--- src/rtl/agendador_pkg.sv ---
`default_nettype none
// ============================================================================
// Module      : agendador_pkg
// Description : Shared constants and types for the coffee-machine scheduler:
//               machine state codes and the controller state encoding.
// Revision    : 1.0 - initial release
// ============================================================================
package agendador_pkg;

  // Coffee-machine state codes as reported on mach_state
  localparam logic [3:0] MAQ_IDLE     = 4'd1;
  localparam logic [3:0] MAQ_EXTRACAO = 4'd9;
  localparam logic [3:0] MAQ_MIN      = 4'd1;
  localparam logic [3:0] MAQ_MAX      = 4'd9;

  // Controller states, explicitly encoded
  typedef enum logic [2:0] {
    S_IDLE  = 3'd0,
    S_START = 3'd1,
    S_RUN   = 3'd2,
    S_DONE  = 3'd3,
    S_FAULT = 3'd4
  } ctrl_state_t;

  // True when the machine reports a code inside its legal range
  function automatic logic maq_legal(input logic [3:0] s);
    return (s >= MAQ_MIN) && (s <= MAQ_MAX);
  endfunction

endpackage
`default_nettype wire

--- src/rtl/agendador_cafe_arbitro_rr.sv ---
`default_nettype none
// ============================================================================
// Module      : arbitro_rr
// Description : Combinational round-robin picker. Searches the request vector
//               circularly starting just after the pointer and returns the
//               first hit as a one-hot grant plus its index.
// Revision    : 1.0 - initial release
// ============================================================================
module arbitro_rr #(
  parameter int N_REQ = 4,
  parameter int IDX_W = 2
) (
  input  logic [N_REQ-1:0] req,
  input  logic [IDX_W-1:0] ptr,
  output logic [N_REQ-1:0] gnt,
  output logic [IDX_W-1:0] idx
);

  logic            r_found_unused;
  int              w_cand;
  logic            w_found;

  // Circular scan: candidates ptr+1, ptr+2, ... wrapping, first set bit wins
  always_comb begin
    gnt     = '0;
    idx     = '0;
    w_found = 1'b0;
    w_cand  = 0;
    for (int i = 1; i <= N_REQ; i++) begin
      w_cand = (int'(ptr) + i) % N_REQ;
      if (!w_found && req[IDX_W'(w_cand)]) begin
        w_found                = 1'b1;
        gnt[IDX_W'(w_cand)]    = 1'b1;
        idx                    = IDX_W'(w_cand);
      end
    end
  end

  assign r_found_unused = w_found;

endmodule
`default_nettype wire

--- src/rtl/agendador_cafe.sv ---
`default_nettype none
// ============================================================================
// Module      : agendador_cafe
// Description : Round-robin scheduler sharing one coffee machine among
//               N_REQ requesters. Grants the machine, pulses its start input,
//               follows its state code to completion and returns a done
//               pulse to the served requester. A watchdog catches stuck or
//               illegal machine sequences and parks the controller in fault.
// Revision    : 1.0 - initial release
// ============================================================================
module agendador_cafe
  import agendador_pkg::*;
#(
  parameter int N_REQ   = 4,
  parameter int TIMEOUT = 32,
  parameter int CNT_W   = 8
) (
  input  logic             clk,
  input  logic             rst_n,
  input  logic [N_REQ-1:0] req,
  output logic [N_REQ-1:0] grant,
  output logic [N_REQ-1:0] done,
  output logic             mach_start,
  input  logic [3:0]       mach_state,
  output logic             busy,
  output logic             fault,
  input  logic             fault_clr,
  output logic [CNT_W-1:0] served_cnt
);

  localparam int c_IDX_W = (N_REQ > 1) ? $clog2(N_REQ) : 1;
  // One extra code so TIMEOUT+1 always fits, even when TIMEOUT+1 is a power of two
  localparam int c_WD_W  = $clog2(TIMEOUT + 2);

  localparam logic [c_WD_W-1:0]  c_WD_SAT       = c_WD_W'(TIMEOUT + 1);
  // In START the count holds cycles already spent; the last allowed cycle is TIMEOUT-1
  localparam logic [c_WD_W-1:0]  c_WD_START_LIM = c_WD_W'(TIMEOUT - 1);
  // In RUN, cycles spent including the current one exceed TIMEOUT when count >= TIMEOUT
  localparam logic [c_WD_W-1:0]  c_WD_RUN_LIM   = c_WD_W'(TIMEOUT);
  localparam logic [CNT_W-1:0]   c_CNT_MAX      = {CNT_W{1'b1}};
  localparam logic [c_IDX_W-1:0] c_PTR_RST      = c_IDX_W'(N_REQ - 1);

  ctrl_state_t          r_state;
  ctrl_state_t          w_next;
  logic [N_REQ-1:0]     r_grant;
  logic [c_IDX_W-1:0]   r_gidx;
  logic [c_IDX_W-1:0]   r_ptr;
  logic                 r_seen_ext;
  logic [c_WD_W-1:0]    r_wdog;
  logic [CNT_W-1:0]     r_served;
  logic [N_REQ-1:0]     w_arb_gnt;
  logic [c_IDX_W-1:0]   w_arb_idx;
  logic                 w_req_any;

  assign w_req_any  = |req;
  assign grant      = r_grant;
  assign served_cnt = r_served;

  arbitro_rr #(
    .N_REQ (N_REQ),
    .IDX_W (c_IDX_W)
  ) u_arbitro (
    .req (req),
    .ptr (r_ptr),
    .gnt (w_arb_gnt),
    .idx (w_arb_idx)
  );

  // Controller state register
  always_ff @(posedge clk or negedge rst_n) begin
    if (!rst_n) begin
      r_state <= S_IDLE;
    end else begin
      r_state <= w_next;
    end
  end

  // Next-state decision and state-decoded outputs
  always_comb begin
    w_next     = r_state;
    mach_start = 1'b0;
    busy       = 1'b1;
    fault      = 1'b0;
    done       = '0;
    case (r_state)
      S_IDLE: begin
        busy = 1'b0;
        // Only start a service once the machine itself reports idle
        if (w_req_any && (mach_state == MAQ_IDLE)) begin
          w_next = S_START;
        end
      end
      S_START: begin
        mach_start = 1'b1;
        if (mach_state != MAQ_IDLE) begin
          w_next = S_RUN;
        end else if (r_wdog >= c_WD_START_LIM) begin
          w_next = S_FAULT;
        end
      end
      S_RUN: begin
        if (!maq_legal(mach_state)) begin
          w_next = S_FAULT;
        end else if (mach_state == MAQ_IDLE) begin
          // Back at idle is only a completion if extraction was actually seen
          w_next = r_seen_ext ? S_DONE : S_FAULT;
        end else if (r_wdog >= c_WD_RUN_LIM) begin
          w_next = S_FAULT;
        end
      end
      S_DONE: begin
        done   = r_grant;
        w_next = S_IDLE;
      end
      S_FAULT: begin
        fault = 1'b1;
        if (fault_clr) begin
          w_next = S_IDLE;
        end
      end
      default: begin
        w_next = S_IDLE;
      end
    endcase
  end

  // Grant capture at arbitration, release at completion or fault; pointer update
  always_ff @(posedge clk or negedge rst_n) begin
    if (!rst_n) begin
      r_grant <= '0;
      r_gidx  <= '0;
      r_ptr   <= c_PTR_RST;
    end else begin
      if ((r_state == S_IDLE) && (w_next == S_START)) begin
        r_grant <= w_arb_gnt;
        r_gidx  <= w_arb_idx;
      end else if ((r_state == S_DONE) || (w_next == S_FAULT)) begin
        r_grant <= '0;
      end
      // Just-served requester becomes lowest priority next round
      if (r_state == S_DONE) begin
        r_ptr <= r_gidx;
      end
    end
  end

  // Remember that the machine passed through extraction during this service
  always_ff @(posedge clk or negedge rst_n) begin
    if (!rst_n) begin
      r_seen_ext <= 1'b0;
    end else if (r_state != S_RUN) begin
      r_seen_ext <= 1'b0;
    end else if (mach_state == MAQ_EXTRACAO) begin
      r_seen_ext <= 1'b1;
    end
  end

  // Phase watchdog: restarts on every state change, saturates at TIMEOUT+1
  always_ff @(posedge clk or negedge rst_n) begin
    if (!rst_n) begin
      r_wdog <= '0;
    end else if (w_next != r_state) begin
      r_wdog <= '0;
    end else if (r_wdog != c_WD_SAT) begin
      r_wdog <= r_wdog + 1'b1;
    end
  end

  // Completed-order counter, saturating at all ones
  always_ff @(posedge clk or negedge rst_n) begin
    if (!rst_n) begin
      r_served <= '0;
    end else if ((r_state == S_DONE) && (r_served != c_CNT_MAX)) begin
      r_served <= r_served + 1'b1;
    end
  end

endmodule
`default_nettype wire
--- config.mk ---
export PLATFORM = ihp-sg13g2
export DESIGN_NAME = agendador_cafe
export DESIGN_NICKNAME = d
export VERILOG_FILES = /design/src/rtl/agendador_pkg.sv /design/src/rtl/agendador_cafe_arbitro_rr.sv /design/src/rtl/agendador_cafe.sv
export SDC_FILE = /design/constraint.sdc
export NUM_CORES = 1
export LEC_CHECK = 0
export BUFFER_PORTS_ARGS = -buffer_cell sg13g2_buf_2
export CAP_MARGIN = 15
export CORE_AREA = 18 18 91 94
export DETAILED_ROUTE_END_ITERATION = 8
export DIE_AREA = 0 0 109 112
export GPL_TIMING_DRIVEN = 0
export PLACE_DENSITY = 0.74
export SKIP_LAST_GASP = 1
export SLEW_MARGIN = 10
export SYNTH_ARGS = -nofsm -noshare
export SYNTH_HDL_FRONTEND = slang
export SYNTH_SLANG_ARGS = --single-unit
--- constraint.sdc ---
create_clock -name clk -period 0.9 [get_ports clk]
set_input_delay 0.18 -clock clk [delete_from_list [all_inputs] [get_ports clk]]
set_output_delay 0.18 -clock clk [all_outputs]
set_load 0.1 [all_outputs]
==> metrics, run 1 <==
largest net degree at the start of global routing 9; Max-slew headroom about nine tenths; TritonCTS clock tree built; die height between 100 and 150 um; Critical Path Slowest Stage Cell sg13g2_dfrbpq_2; routed vias ~1400; minimum period implied by the final worst setup slack between 1 and 1.5 ns; Pre-antenna DRT Iters 4; Critical Setup Path Class flip-flop to output port; number of nets with antenna violations after detailed routing 0; CTS clock-pin slew for the worst setup and hold paths 0.05 ns; final sum of negative setup slack -1.76 ns; run status finished, violations left; wire length after detailed routing about 5.4 mm; wire per inst about 24 um; FF+latch count, synth 24; cell leakage power roughly 140 nW; final hold violation count 0; Area after DPL approximately 2800 um^2; area overhead of the layout relative to synthesis 38.7%; chain of cells forming the critical path nor2b_2 -> and2_2 -> and2_2 -> buf_16; CP Max Fanout 3; cell area after synthesis 2480 um^2; Least-Margin Pin Slew roughly 0.24 ns; final weighted congestion in routability-driven placement just over 0.5; Crit path required time roughly 0.72 ns; clock tree root buffer cell sg13g2_buf_4; startpoint type of the worst setup path flip-flop; Setup Skew 0.00740 ns; number of standard cells after synthesis roughly 160; count of maximum capacitance violations 0; post-synth top area cell sg13g2_dfrbpq_1; number of global-route vias before repair about 1400; Period Utilization, post-route 116%; cts hold-fix bufs 0; maximum root-to-sink buffer count 2; total number of placement rows 19; kind of cell with the highest combined delay on the critical path simple AND/OR/NAND/NOR gates; Net count, final approximately 230; Max H-tree Level 2; crit end category output port; TritonCTS sink count 24; violation count after the first detailed-routing iteration 95; overall global routing resource usage 6.32%; IR drop worst, VDD 12.0 mV; synthesized area divided by synthesized cell count 15.4 um^2; Max Slew Vio Count 0; Top Ports 30; setup repair after global routing missed its margin yes; number of antenna violations at the first check in global routing 0; final HPWL from detailed placement approximately 3.7 mm; number of cells on the worst hold path 3; min setup slack post-route -0.143 ns; Unique masters post-synth 28; max-fanout violation count 0; amount of wire on Metal3 after detailed routing roughly 2.2 mm; achievable clock frequency ~960 MHz; total number of yosys warnings 1; Buffers on Ports 25; cells on worst reg2reg path 6; core region area 5210 um^2; CTS buffer count 5; Die ar. 12200 um^2; Metal2 layer wirelength in the final routing ~2.9 mm; Critical Path AT between 0.8 and 0.9 ns; share of synthesized area occupied by flip-flops and latches 47.4%; vias per std cell 6.08; post-route core utilization between 60% and 70%; Diodes inserted 0; critical path buffer and inverter count 1; Critical Path Most Common Cell sg13g2_and2_2; endpoints failing setup 22; worst skew pair latency approximately 0.19 ns; worst hold path type primary input to flip-flop; die boundary width approximately 110 um; failing checks negative setup slack; first-pass GRT wire length about 8.6 mm; post-route cell area 3440 um^2; leading cell types in the layout, fill and taps excluded 26 x sg13g2_buf_1, 20 x sg13g2_buf_2, 18 x sg13g2_o21ai_1; top cell type's share of synthesized area a little under half; total stage count of the critical path 4; leading cell type in the layout, fill and taps excluded sg13g2_buf_1; length of routed Metal4 wiring a little under 300 um; initial core utilization a little under half; Tapcells 0; Design Power a little under 3 mW; biggest cell delay along the critical path around 0.19 ns; Power Dens Cells around 850 nW/um^2; number of DRC violations after detailed routing 0; largest cells by area after synthesis sg13g2_dfrbpq_1 47%, sg13g2_o21ai_1 6.6%, sg13g2_nor2_1 4.1%; share of post-route cells with drive strength above 1 37.9%; Remaining Overflow, GRT 0
==> registers in the layout (all words and copies together) (netlist names) <==
register    count
grant           2
r_gidx          2
r_ptr           2
r_seen_ext      1
r_state         3
r_wdog          6
served_cnt      8
==> power by group <==
part | total (mW) | switching, mW | internal [mW]
clock network | 0.480 | 0.237 | 0.242
logic | 0.650 | 0.377 | 0.273
registers | 1.79 | 0.104 | 1.68
total | 2.92 | 0.718 | 2.20
==> repair_timing <==
item	4_1_cts	5_1_grt
resized for setup	44	12
setup buffers	21	7
setup endpoints to repair	27	29
pin swaps	14	4
==> cells in the mapped netlist <==
master / n
sg13g2_a21o_1: 3
sg13g2_a21oi_1: 3
sg13g2_a221oi_1: 2
sg13g2_a22oi_1: 3
sg13g2_and2_1: 7
sg13g2_and3_1: 2
sg13g2_and4_1: 1
sg13g2_buf_1: 5
sg13g2_buf_4: 1
sg13g2_dfrbpq_1: 24
sg13g2_inv_1: 11
sg13g2_mux2_1: 2
sg13g2_nand2_1: 10
sg13g2_nand2b_1: 8
sg13g2_nand3_1: 5
sg13g2_nand3b_1: 1
sg13g2_nand4_1: 5
sg13g2_nor2_1: 14
sg13g2_nor2b_1: 4
sg13g2_nor3_1: 11
sg13g2_nor4_1: 3
sg13g2_o21ai_1: 18
sg13g2_or2_1: 3
sg13g2_or3_1: 2
sg13g2_or4_1: 1
sg13g2_tielo: 1
sg13g2_xnor2_1: 5
sg13g2_xor2_1: 6
==> logic make-up (layout without fill, tap and decap cells) <==
logic type | Yosys count | in the layout | share of synthesized area [%]
buffers and inverters | 17 | 77 | 4.47
DFF | 24 | 24 | 47.4
muxes | 2 | 2 | 1.46
other | 1 | 4 | 0.293
and+or+nand+nor | 77 | 77 | 28.2
AOI/OAI and AO/OA | 29 | 29 | 11.7
xor gates and xnor gates | 11 | 11 | 6.44
==> worst register-to-register path, stage by stage (launching register included) <==
cell             delay [ns]
sg13g2_dfrbpq_2        0.19
sg13g2_buf_2           0.12
sg13g2_nor3_2          0.15
sg13g2_buf_1           0.11
sg13g2_and3_1          0.14
sg13g2_nand4_1         0.11
sg13g2_o21ai_1         0.06
==> metrics by stage <==
stage	hold WS [ns]	std cells	setup slack (ns)
after floorplan	0.258	164	-0.335
after global placement	0.267	189	-0.247
after detailed placement	0.277	194	-0.328
after CTS	0.177	221	-0.134
after global routing	0.187	224	-0.200
final	0.184	224	-0.143
==> cell type report <==
class,count,area (um^2)
fill,242,1770
buffer,5,43.5
sequential,24,1200
multi-input combinational,119,1330
inverter,11,61.7
clock buffer,8,94.3
timing repair buffer,53,673
tie,4,29.0
==> layer usage <==
layer	global-route usage [%]	share of wire (%)	vias up
Metal2	18.2	53	616
Metal1	-	-	692
Metal4	0	5.5	0
Metal5	0	0	-
Metal3	8.58	41	55
==> final timing paths <==
| check | start | to | slack [ns] |
|---|---|---|---|
| setup / recovery | r_state[0]$_DFF_PN0_ | done[0] | -0.14 |
| hold / removal | req[1] | grant[1]$_DFFE_PN0P_ | 0.18 |
| setup reg to reg | r_state[0]$_DFF_PN0_ | grant[0]$_DFFE_PN0P_ | -0.11 |
| hold reg to reg | r_gidx[0]$_DFFE_PN0P_ | r_ptr[0]$_DFFE_PN1P_ | 0.29 |
| max in group asynchronous | rst_n | r_ptr[1]$_DFFE_PN1P_ | 0.26 |
| min in group asynchronous | rst_n | r_wdog[3]$_DFFE_PN0P_ | 0.33 |
Note: power is estimated with default switching activity, not from simulation.
==> run 2, diff against run 1 <==
Settings changed: CORE_AREA 18 18 91 94 to 18 18 84 87, DIE_AREA 0 0 109 112 to 0 0 102 105, PLACE_DENSITY 0.74 to 0.85.
Clock period 0.9 ns to 1.2 ns, I/O delays scaled along.
==> metrics, run 2 (synthesis gave the netlist of run 1 again) <==
min setup slack post-route 0.0701 ns (was -0.143 ns); Critical path origin r_state[0]$_DFF_PN0_ (unchanged); wire length after detailed routing 4.98 mm (was 5.40 mm); worst skew pair latency 0.20 ns (was 0.19 ns); max-fanout violation count 0 (unchanged); Remaining Overflow, GRT 0 (unchanged); count of maximum capacitance violations 0 (unchanged); Crit path required time 0.96 ns (was 0.72 ns); final worst hold slack 0.241 ns (was 0.184 ns); Critical Path AT 0.89 ns (was 0.86 ns); Area after DPL 2780 um^2 (was 2820 um^2); leading cell type in the layout, fill and taps excluded sg13g2_buf_2 (was sg13g2_buf_1); chain of cells forming the critical path nor2b_2 -> and2_2 -> and2_2 -> buf_8 (was nor2b_2 -> and2_2 -> and2_2 -> buf_16); final HPWL from detailed placement 3.76 mm (was 3.68 mm); critical path buffer and inverter count 1 (unchanged); Max Slew Vio Count 0 (unchanged); vias per std cell 6.17 (was 6.08); number of global-route vias before repair 1239 (was 1350); Top Ports 30 (unchanged); Buffers on Ports 25 (unchanged); worst hold path type primary input to flip-flop (unchanged); violation count after the first detailed-routing iteration 103 (was 95); TritonCTS sink count 24 (unchanged); initial core utilization 55.4% (was 47.6%); Period Utilization, post-route between 90 and 100%; final sum of negative setup slack 0 ns (was -1.76 ns); overall global routing resource usage 6.74% (was 6.32%); non-filler cells in the finished layout 206 (was 224); IR drop worst, VDD 9.81 mV (was 12.0 mV); crit end category output port (unchanged); number of antenna violations at the first check in global routing 0 (unchanged); Critical Path Most Common Cell sg13g2_and2_2 (unchanged); CTS clock-pin slew for the worst setup and hold paths 0.08 ns (was 0.05 ns); wire per inst 24.2 um (was 24.1 um); final weighted congestion in routability-driven placement 0.511 (was 0.504); Net count, final 216 (was 234); cells on worst reg2reg path 6 (unchanged); die boundary width 102 um (was 109 um); post-route cell area 2980 um^2 (was 3440 um^2); total number of placement rows 18 (was 19); clock tree root buffer cell sg13g2_buf_2 (was sg13g2_buf_4); flip-flop count of the largest register, all copies and words added 8 (unchanged); share of post-route cells with drive strength above 1 23.8% (was 37.9%); TritonCTS clock tree built (unchanged); minimum period implied by the final worst setup slack between 1 and 1.5 ns; kind of cell with the highest combined delay on the critical path simple AND/OR/NAND/NOR gates (unchanged); final hold violation count 0 (unchanged); Design Power 1.99 mW (was 2.92 mW); achievable clock frequency 885 MHz; Pre-antenna DRT Iters 4 (unchanged); endpoint of the worst-slack reg-to-reg timing path served_cnt[4]$_DFFE_PN0P_ (was grant[0]$_DFFE_PN0P_); leading cell types in the layout, fill and taps excluded 28 x sg13g2_buf_2, 18 x sg13g2_o21ai_1, 15 x sg13g2_dfrbpq_1 (was 26 x sg13g2_buf_1, 20 x sg13g2_buf_2, 18 x sg13g2_o21ai_1); biggest cell delay along the critical path 0.21 ns (was 0.19 ns); Critical Setup Path Class flip-flop to output port (unchanged); largest net degree at the start of global routing 9 (unchanged); die height 105 um (was 112 um); number of nets with antenna violations after detailed routing 0 (unchanged); run status finished clean (was finished, violations left); Max H-tree Level 2 (unchanged); Setup Skew 0.0141 ns (was 0.00740 ns); post-route core utilization 66.5% (was 66.1%); R2R setup slack 0.10 ns (was -0.11 ns); core region area 4470 um^2 (was 5210 um^2); endpoints failing setup 0 (was 22); Power Dens Cells 669 nW/um^2 (was 849 nW/um^2); area overhead of the layout relative to synthesis 20.1% (was 38.7%); Least-Margin Pin Slew 0.252 ns (was 0.237 ns); first-pass GRT wire length 7.90 mm (was 8.59 mm); total stage count of the critical path 4 (unchanged); Tapcells 0 (unchanged); routed vias 1270 (was 1363); cell leakage power 108 nW (was 140 nW); number of DRC violations after detailed routing 0 (unchanged); Critical Path Slowest Stage Cell sg13g2_dfrbpq_2 (unchanged); Critical R2R Launch served_cnt[1]$_DFFE_PN0P_ (was r_state[0]$_DFF_PN0_); setup repair after global routing missed its margin no (was yes); Inst Count DP 194 (unchanged); Diodes inserted 0 (unchanged); CTS buffer count 5 (unchanged); Max-slew headroom 89.9% (was 90.6%); startpoint type of the worst setup path flip-flop (unchanged); CP Max Fanout 3 (unchanged); CP endpoint done[1] (was done[0]); maximum root-to-sink buffer count 2 (unchanged); Die ar. 10700 um^2 (was 12200 um^2); pre-CTS setup slack -0.0553 ns (was -0.328 ns); cts hold-fix bufs 0 (unchanged)
==> run 2: cell types whose count changed in the layout (fill, tap and decap cells not counted), sizes merged <==
| cell | previous run | this run |
|---|---|---|
| buf | 66 | 48 |
==> run 2: cell type report <==
cell class	count	area, um^2
plain buffers	5	43.5
tie cells	4	29.0
repair buffers	35	385
multi-input cells	119	1200
fillers	242	1500
inverters	11	59.9
flip-flops and latches	24	1190
clock buffers	8	67.1
==> run 2: layer usage <==
metal   up-vias  GRT usage (%)  routed length (um)
Metal5        -              0                   0
Metal4        0          0.283                 279
Metal3       42           8.62                1890
Metal2      572           19.9                2810
Metal1      656              -                   -
==> run 2: worst register-to-register path: cells and delay by family (launching register included) <==
kind,cells,stage delay (ns)
xor+xnor,1,0.10
compound gates,1,0.13
buf+inv,1,0.13
flops,1,0.22
simple gates,3,0.40
==> run 2: where the power goes <==
part           total [mW]  switching (mW)  internal [mW]
sequential           1.32          0.0797           1.24
clock               0.280           0.169          0.111
combinational       0.389           0.247          0.142
==> run 2: worst min-delay path by stage <==
stage	slack, ns	to	start	cells after the start
6_report	0.24	grant[0]$_DFFE_PN0P_	req[0]	3
4_1_cts	0.23	grant[0]$_DFFE_PN0P_	req[0]	3
2_1_floorplan	0.26	r_ptr[1]$_DFFE_PN1P_	r_gidx[1]$_DFFE_PN0P_	1
3_3_place_gp	0.27	r_ptr[0]$_DFFE_PN1P_	r_gidx[0]$_DFFE_PN0P_	1
3_5_place_dp	0.28	served_cnt[5]$_DFFE_PN0P_	served_cnt[5]$_DFFE_PN0P_	1
5_1_grt	0.25	grant[0]$_DFFE_PN0P_	req[0]	3
==> run 2: timing repair <==
action | CTS | global route
resized for setup | 13 | 6
setup buffers | 2 | 3
pin swaps | 1 | 0
setup endpoints to repair | 7 | 8
==> run 3, diff against run 2 <==
--- a/config.mk
+++ b/config.mk
@@ -8,9 +8,11 @@
 export BUFFER_PORTS_ARGS = -buffer_cell sg13g2_buf_2
 export CAP_MARGIN = 15
-export CORE_AREA = 18 18 84 87
+export CELL_PAD_IN_SITES_DETAIL_PLACEMENT = 1
+export CELL_PAD_IN_SITES_GLOBAL_PLACEMENT = 1
+export CORE_AREA = 18 18 93 96
 export DETAILED_ROUTE_END_ITERATION = 8
-export DIE_AREA = 0 0 102 105
+export DIE_AREA = 0 0 111 114
 export GPL_TIMING_DRIVEN = 0
-export PLACE_DENSITY = 0.85
+export PLACE_DENSITY_LB_ADDON = 0.1
 export SKIP_LAST_GASP = 1
 export SLEW_MARGIN = 10
==> constraint.sdc (replaced) <==
create_clock -name clk -period 1.2 [get_ports clk]
set_input_delay 0 -clock clk [delete_from_list [all_inputs] [get_ports clk]]
set_output_delay 0 -clock clk [all_outputs]
set_load 0.1 [all_outputs]
==> metrics, run 3 (synthesis gave the netlist of run 1 again) <==
endpoints failing setup 0 (unchanged); vias per std cell 6.06 (was 6.17); Top Ports 30 (unchanged); first-pass GRT wire length 8.06 mm (was 7.90 mm); startpoint type of the worst setup path flip-flop (unchanged); Diodes inserted 0 (unchanged); leading cell types in the layout, fill and taps excluded 27 x sg13g2_buf_2, 18 x sg13g2_o21ai_1, 17 x sg13g2_dfrbpq_1 (was 28 x sg13g2_buf_2, 18 x sg13g2_o21ai_1, 15 x sg13g2_dfrbpq_1); Pre-antenna DRT Iters 4 (unchanged); worst hold path type primary input to flip-flop (unchanged); Critical Setup Path Class flip-flop to flip-flop (was flip-flop to output port); Int Power 1.57 mW (was 1.50 mW); crit end category flip-flop (was output port); clock network fraction of design power 17.1% (was 14.1%); routed vias 1248 (was 1270); TritonCTS clock tree built (unchanged); relative contribution of sequential cells to total power 64.7% (was 66.4%); total number of placement rows 20 (was 18); leading cell type in the layout, fill and taps excluded sg13g2_buf_2 (unchanged); chain of cells forming the critical path buf_1 -> buf_2 -> nor3_1 -> and3_1 -> nand4_1 -> o21ai_1 (was nor2b_2 -> and2_2 -> and2_2 -> buf_8); Buffers on Ports 25 (unchanged); clock tree root buffer cell sg13g2_buf_4 (was sg13g2_buf_2); Least-Margin Pin Slew 0.246 ns (was 0.252 ns); die boundary width 111 um (was 102 um); number of global-route vias before repair 1268 (was 1239); cts hold-fix bufs 0 (unchanged); Setup Skew 0.00608 ns (was 0.0141 ns); overall global routing resource usage 5.76% (was 6.74%); achievable clock frequency 881 MHz (was 885 MHz); flip-flop count of the largest register, all copies and words added 8 (unchanged); cell leakage power 162 nW (was 108 nW); CTS clock-pin slew for the worst setup and hold paths 0.04 ns (was 0.08 ns); count of maximum capacitance violations 0 (unchanged); Tapcells 0 (unchanged); IR drop worst, VDD 3.11 mV (was 9.81 mV); final HPWL from detailed placement 3.86 mm (was 3.76 mm); Max H-tree Level 2 (unchanged); share of post-route cells with drive strength above 1 21.4% (was 23.8%); number of antenna violations at the first check in global routing 0 (unchanged); non-filler cells in the finished layout 206 (unchanged); biggest cell delay along the critical path 0.21 ns (about the same); area overhead of the layout relative to synthesis 17.9% (was 20.1%); filler cell count in the final layout 400 (was 242); minimum period implied by the final worst setup slack 1.14 ns (was 1.13 ns); Net count, final 216 (unchanged); Crit path required time 1.26 ns (was 0.96 ns); Die ar. 12700 um^2 (was 10700 um^2); Inst Count DP 194 (unchanged); initial core utilization 44.1% (was 55.4%); Area after DPL 2780 um^2 (unchanged); run status finished clean (unchanged); wire length after detailed routing 4.94 mm (was 4.98 mm); CP Max Fanout 8 (was 3); Critical Path Slowest Stage Cell sg13g2_and3_1 (was sg13g2_dfrbpq_2); max-fanout violation count 0 (unchanged); final weighted congestion in routability-driven placement 0.502 (was 0.511); CTS buffer count 5 (unchanged); number of DRC violations after detailed routing 0 (unchanged); Max Slew Vio Count 0 (unchanged); net switching share of the total power 23.8% (was 24.9%); core region area 5620 um^2 (was 4470 um^2); violation count after the first detailed-routing iteration 39 (was 103); critical path buffer and inverter count 2 (was 1); worst skew pair latency 0.19 ns (was 0.20 ns); Period Utilization, post-route 94.6% (was 94.2%); wire per inst 24.0 um (was 24.2 um); die height 114 um (was 105 um); Max-slew headroom 90.2% (was 89.9%); net switching power of the design 0.490 mW (was 0.496 mW); Critical Path AT 1.19 ns (was 0.89 ns); setup repair after global routing missed its margin yes (was no); post-route cell area 2920 um^2 (was 2980 um^2); Remaining Overflow, GRT 0 (unchanged); largest net degree at the start of global routing 9 (unchanged); number of nets with antenna violations after detailed routing 0 (unchanged); kind of cell with the highest combined delay on the critical path simple AND/OR/NAND/NOR gates (unchanged); maximum root-to-sink buffer count 2 (unchanged); TritonCTS sink count 24 (unchanged); final hold violation count 0 (unchanged); combinational share of power 18.1% (was 19.6%); Power Dens Cells 704 nW/um^2 (was 669 nW/um^2)
-- run 3: cell types whose count changed in the layout (fill, tap and decap cells not counted), moves of 2 or more --
cell | previous run | this run
sg13g2_dfrbpq_1 | 15 | 17
sg13g2_and2_1 | 4 | 6
sg13g2_and2_2 | 3 | 1
sg13g2_buf_4 | 2 | 8
sg13g2_buf_8 | 5 | 0
sg13g2_dfrbpq_2 | 9 | 7
-- run 3: layer usage --
layer   up-vias  GRT usage [%]  wire, um
Metal1      657              -         -
Metal2      581           15.9      2830
Metal3       10           8.25      2050
Metal4        0              0        64
Metal5        -              0         0
-- run 3: worst paths after layout --
path                                       start               endpoint  slack (ns)  cells after the start
setup / recovery            r_state[1]$_DFF_PN0_   grant[0]$_DFFE_PN0P_        0.06                      6
hold / removal                            req[1]   grant[1]$_DFFE_PN0P_        0.01                      3
setup reg to reg            r_state[1]$_DFF_PN0_   grant[0]$_DFFE_PN0P_        0.06                      6
hold reg to reg            r_gidx[0]$_DFFE_PN0P_   r_ptr[0]$_DFFE_PN1P_        0.28                      1
max in group asynchronous                  rst_n   r_state[1]$_DFF_PN0_        0.77                      3
min in group asynchronous                  rst_n  r_wdog[5]$_DFFE_PN0P_        0.11                      2
-- run 3: repair_timing --
item                       4_1_cts  5_1_grt
setup endpoints to repair        5       15
pin swaps                        1        3
gates resized for setup          1        2
setup buffers                    2        2
-- run 3: area by class of cell --
cell class	count	area, um^2	area share, %
sequential	24	1190	40.7
clock buffer	8	94.3	3.23
tie	4	29.0	0.993
inverter	11	59.9	2.05
buffer	6	50.8	1.74
timing repair buffer	34	310	10.6
multi-input combinational	119	1190	40.7
-- run 3: power groups by stage --
stage | Sequential, mW | Clock, mW | Combinational, mW
2_1_floorplan | 1.39 | 0 | 0.219
3_3_place_gp | 1.34 | 0 | 0.355
3_5_place_dp | 1.35 | 0 | 0.368
4_1_cts | 1.33 | 0.367 | 0.370
5_1_grt | 1.34 | 0.399 | 0.408
6_report | 1.33 | 0.352 | 0.374
-- run 3: worst register-to-register path: stages (launching register included) --
cell             delay (ns)
sg13g2_dfrbpq_1        0.17
sg13g2_buf_1           0.08
sg13g2_buf_2           0.13
sg13g2_nor3_1          0.18
sg13g2_and3_1          0.21
sg13g2_nand4_1         0.15
sg13g2_o21ai_1         0.07
-- run 3: stage by stage --
stage | setup TNS (ns) | hold slack [ns] | setup WS, ns | power [mW] | util (%)
finish | 0 | 0.0122 | 0.0648 | 2.06 | 52.0
global route | -0.0511 | 0.0320 | -0.0307 | 2.15 | 52.0
CTS | 0 | 0.00925 | 0.0151 | 2.07 | 51.4
detailed placement | -0.0255 | 0.215 | -0.0160 | 1.71 | 49.4
global placement | 0 | 0.207 | 0.0192 | 1.69 | 48.7
floorplan | -0.120 | 0.0970 | -0.0394 | 1.61 | -
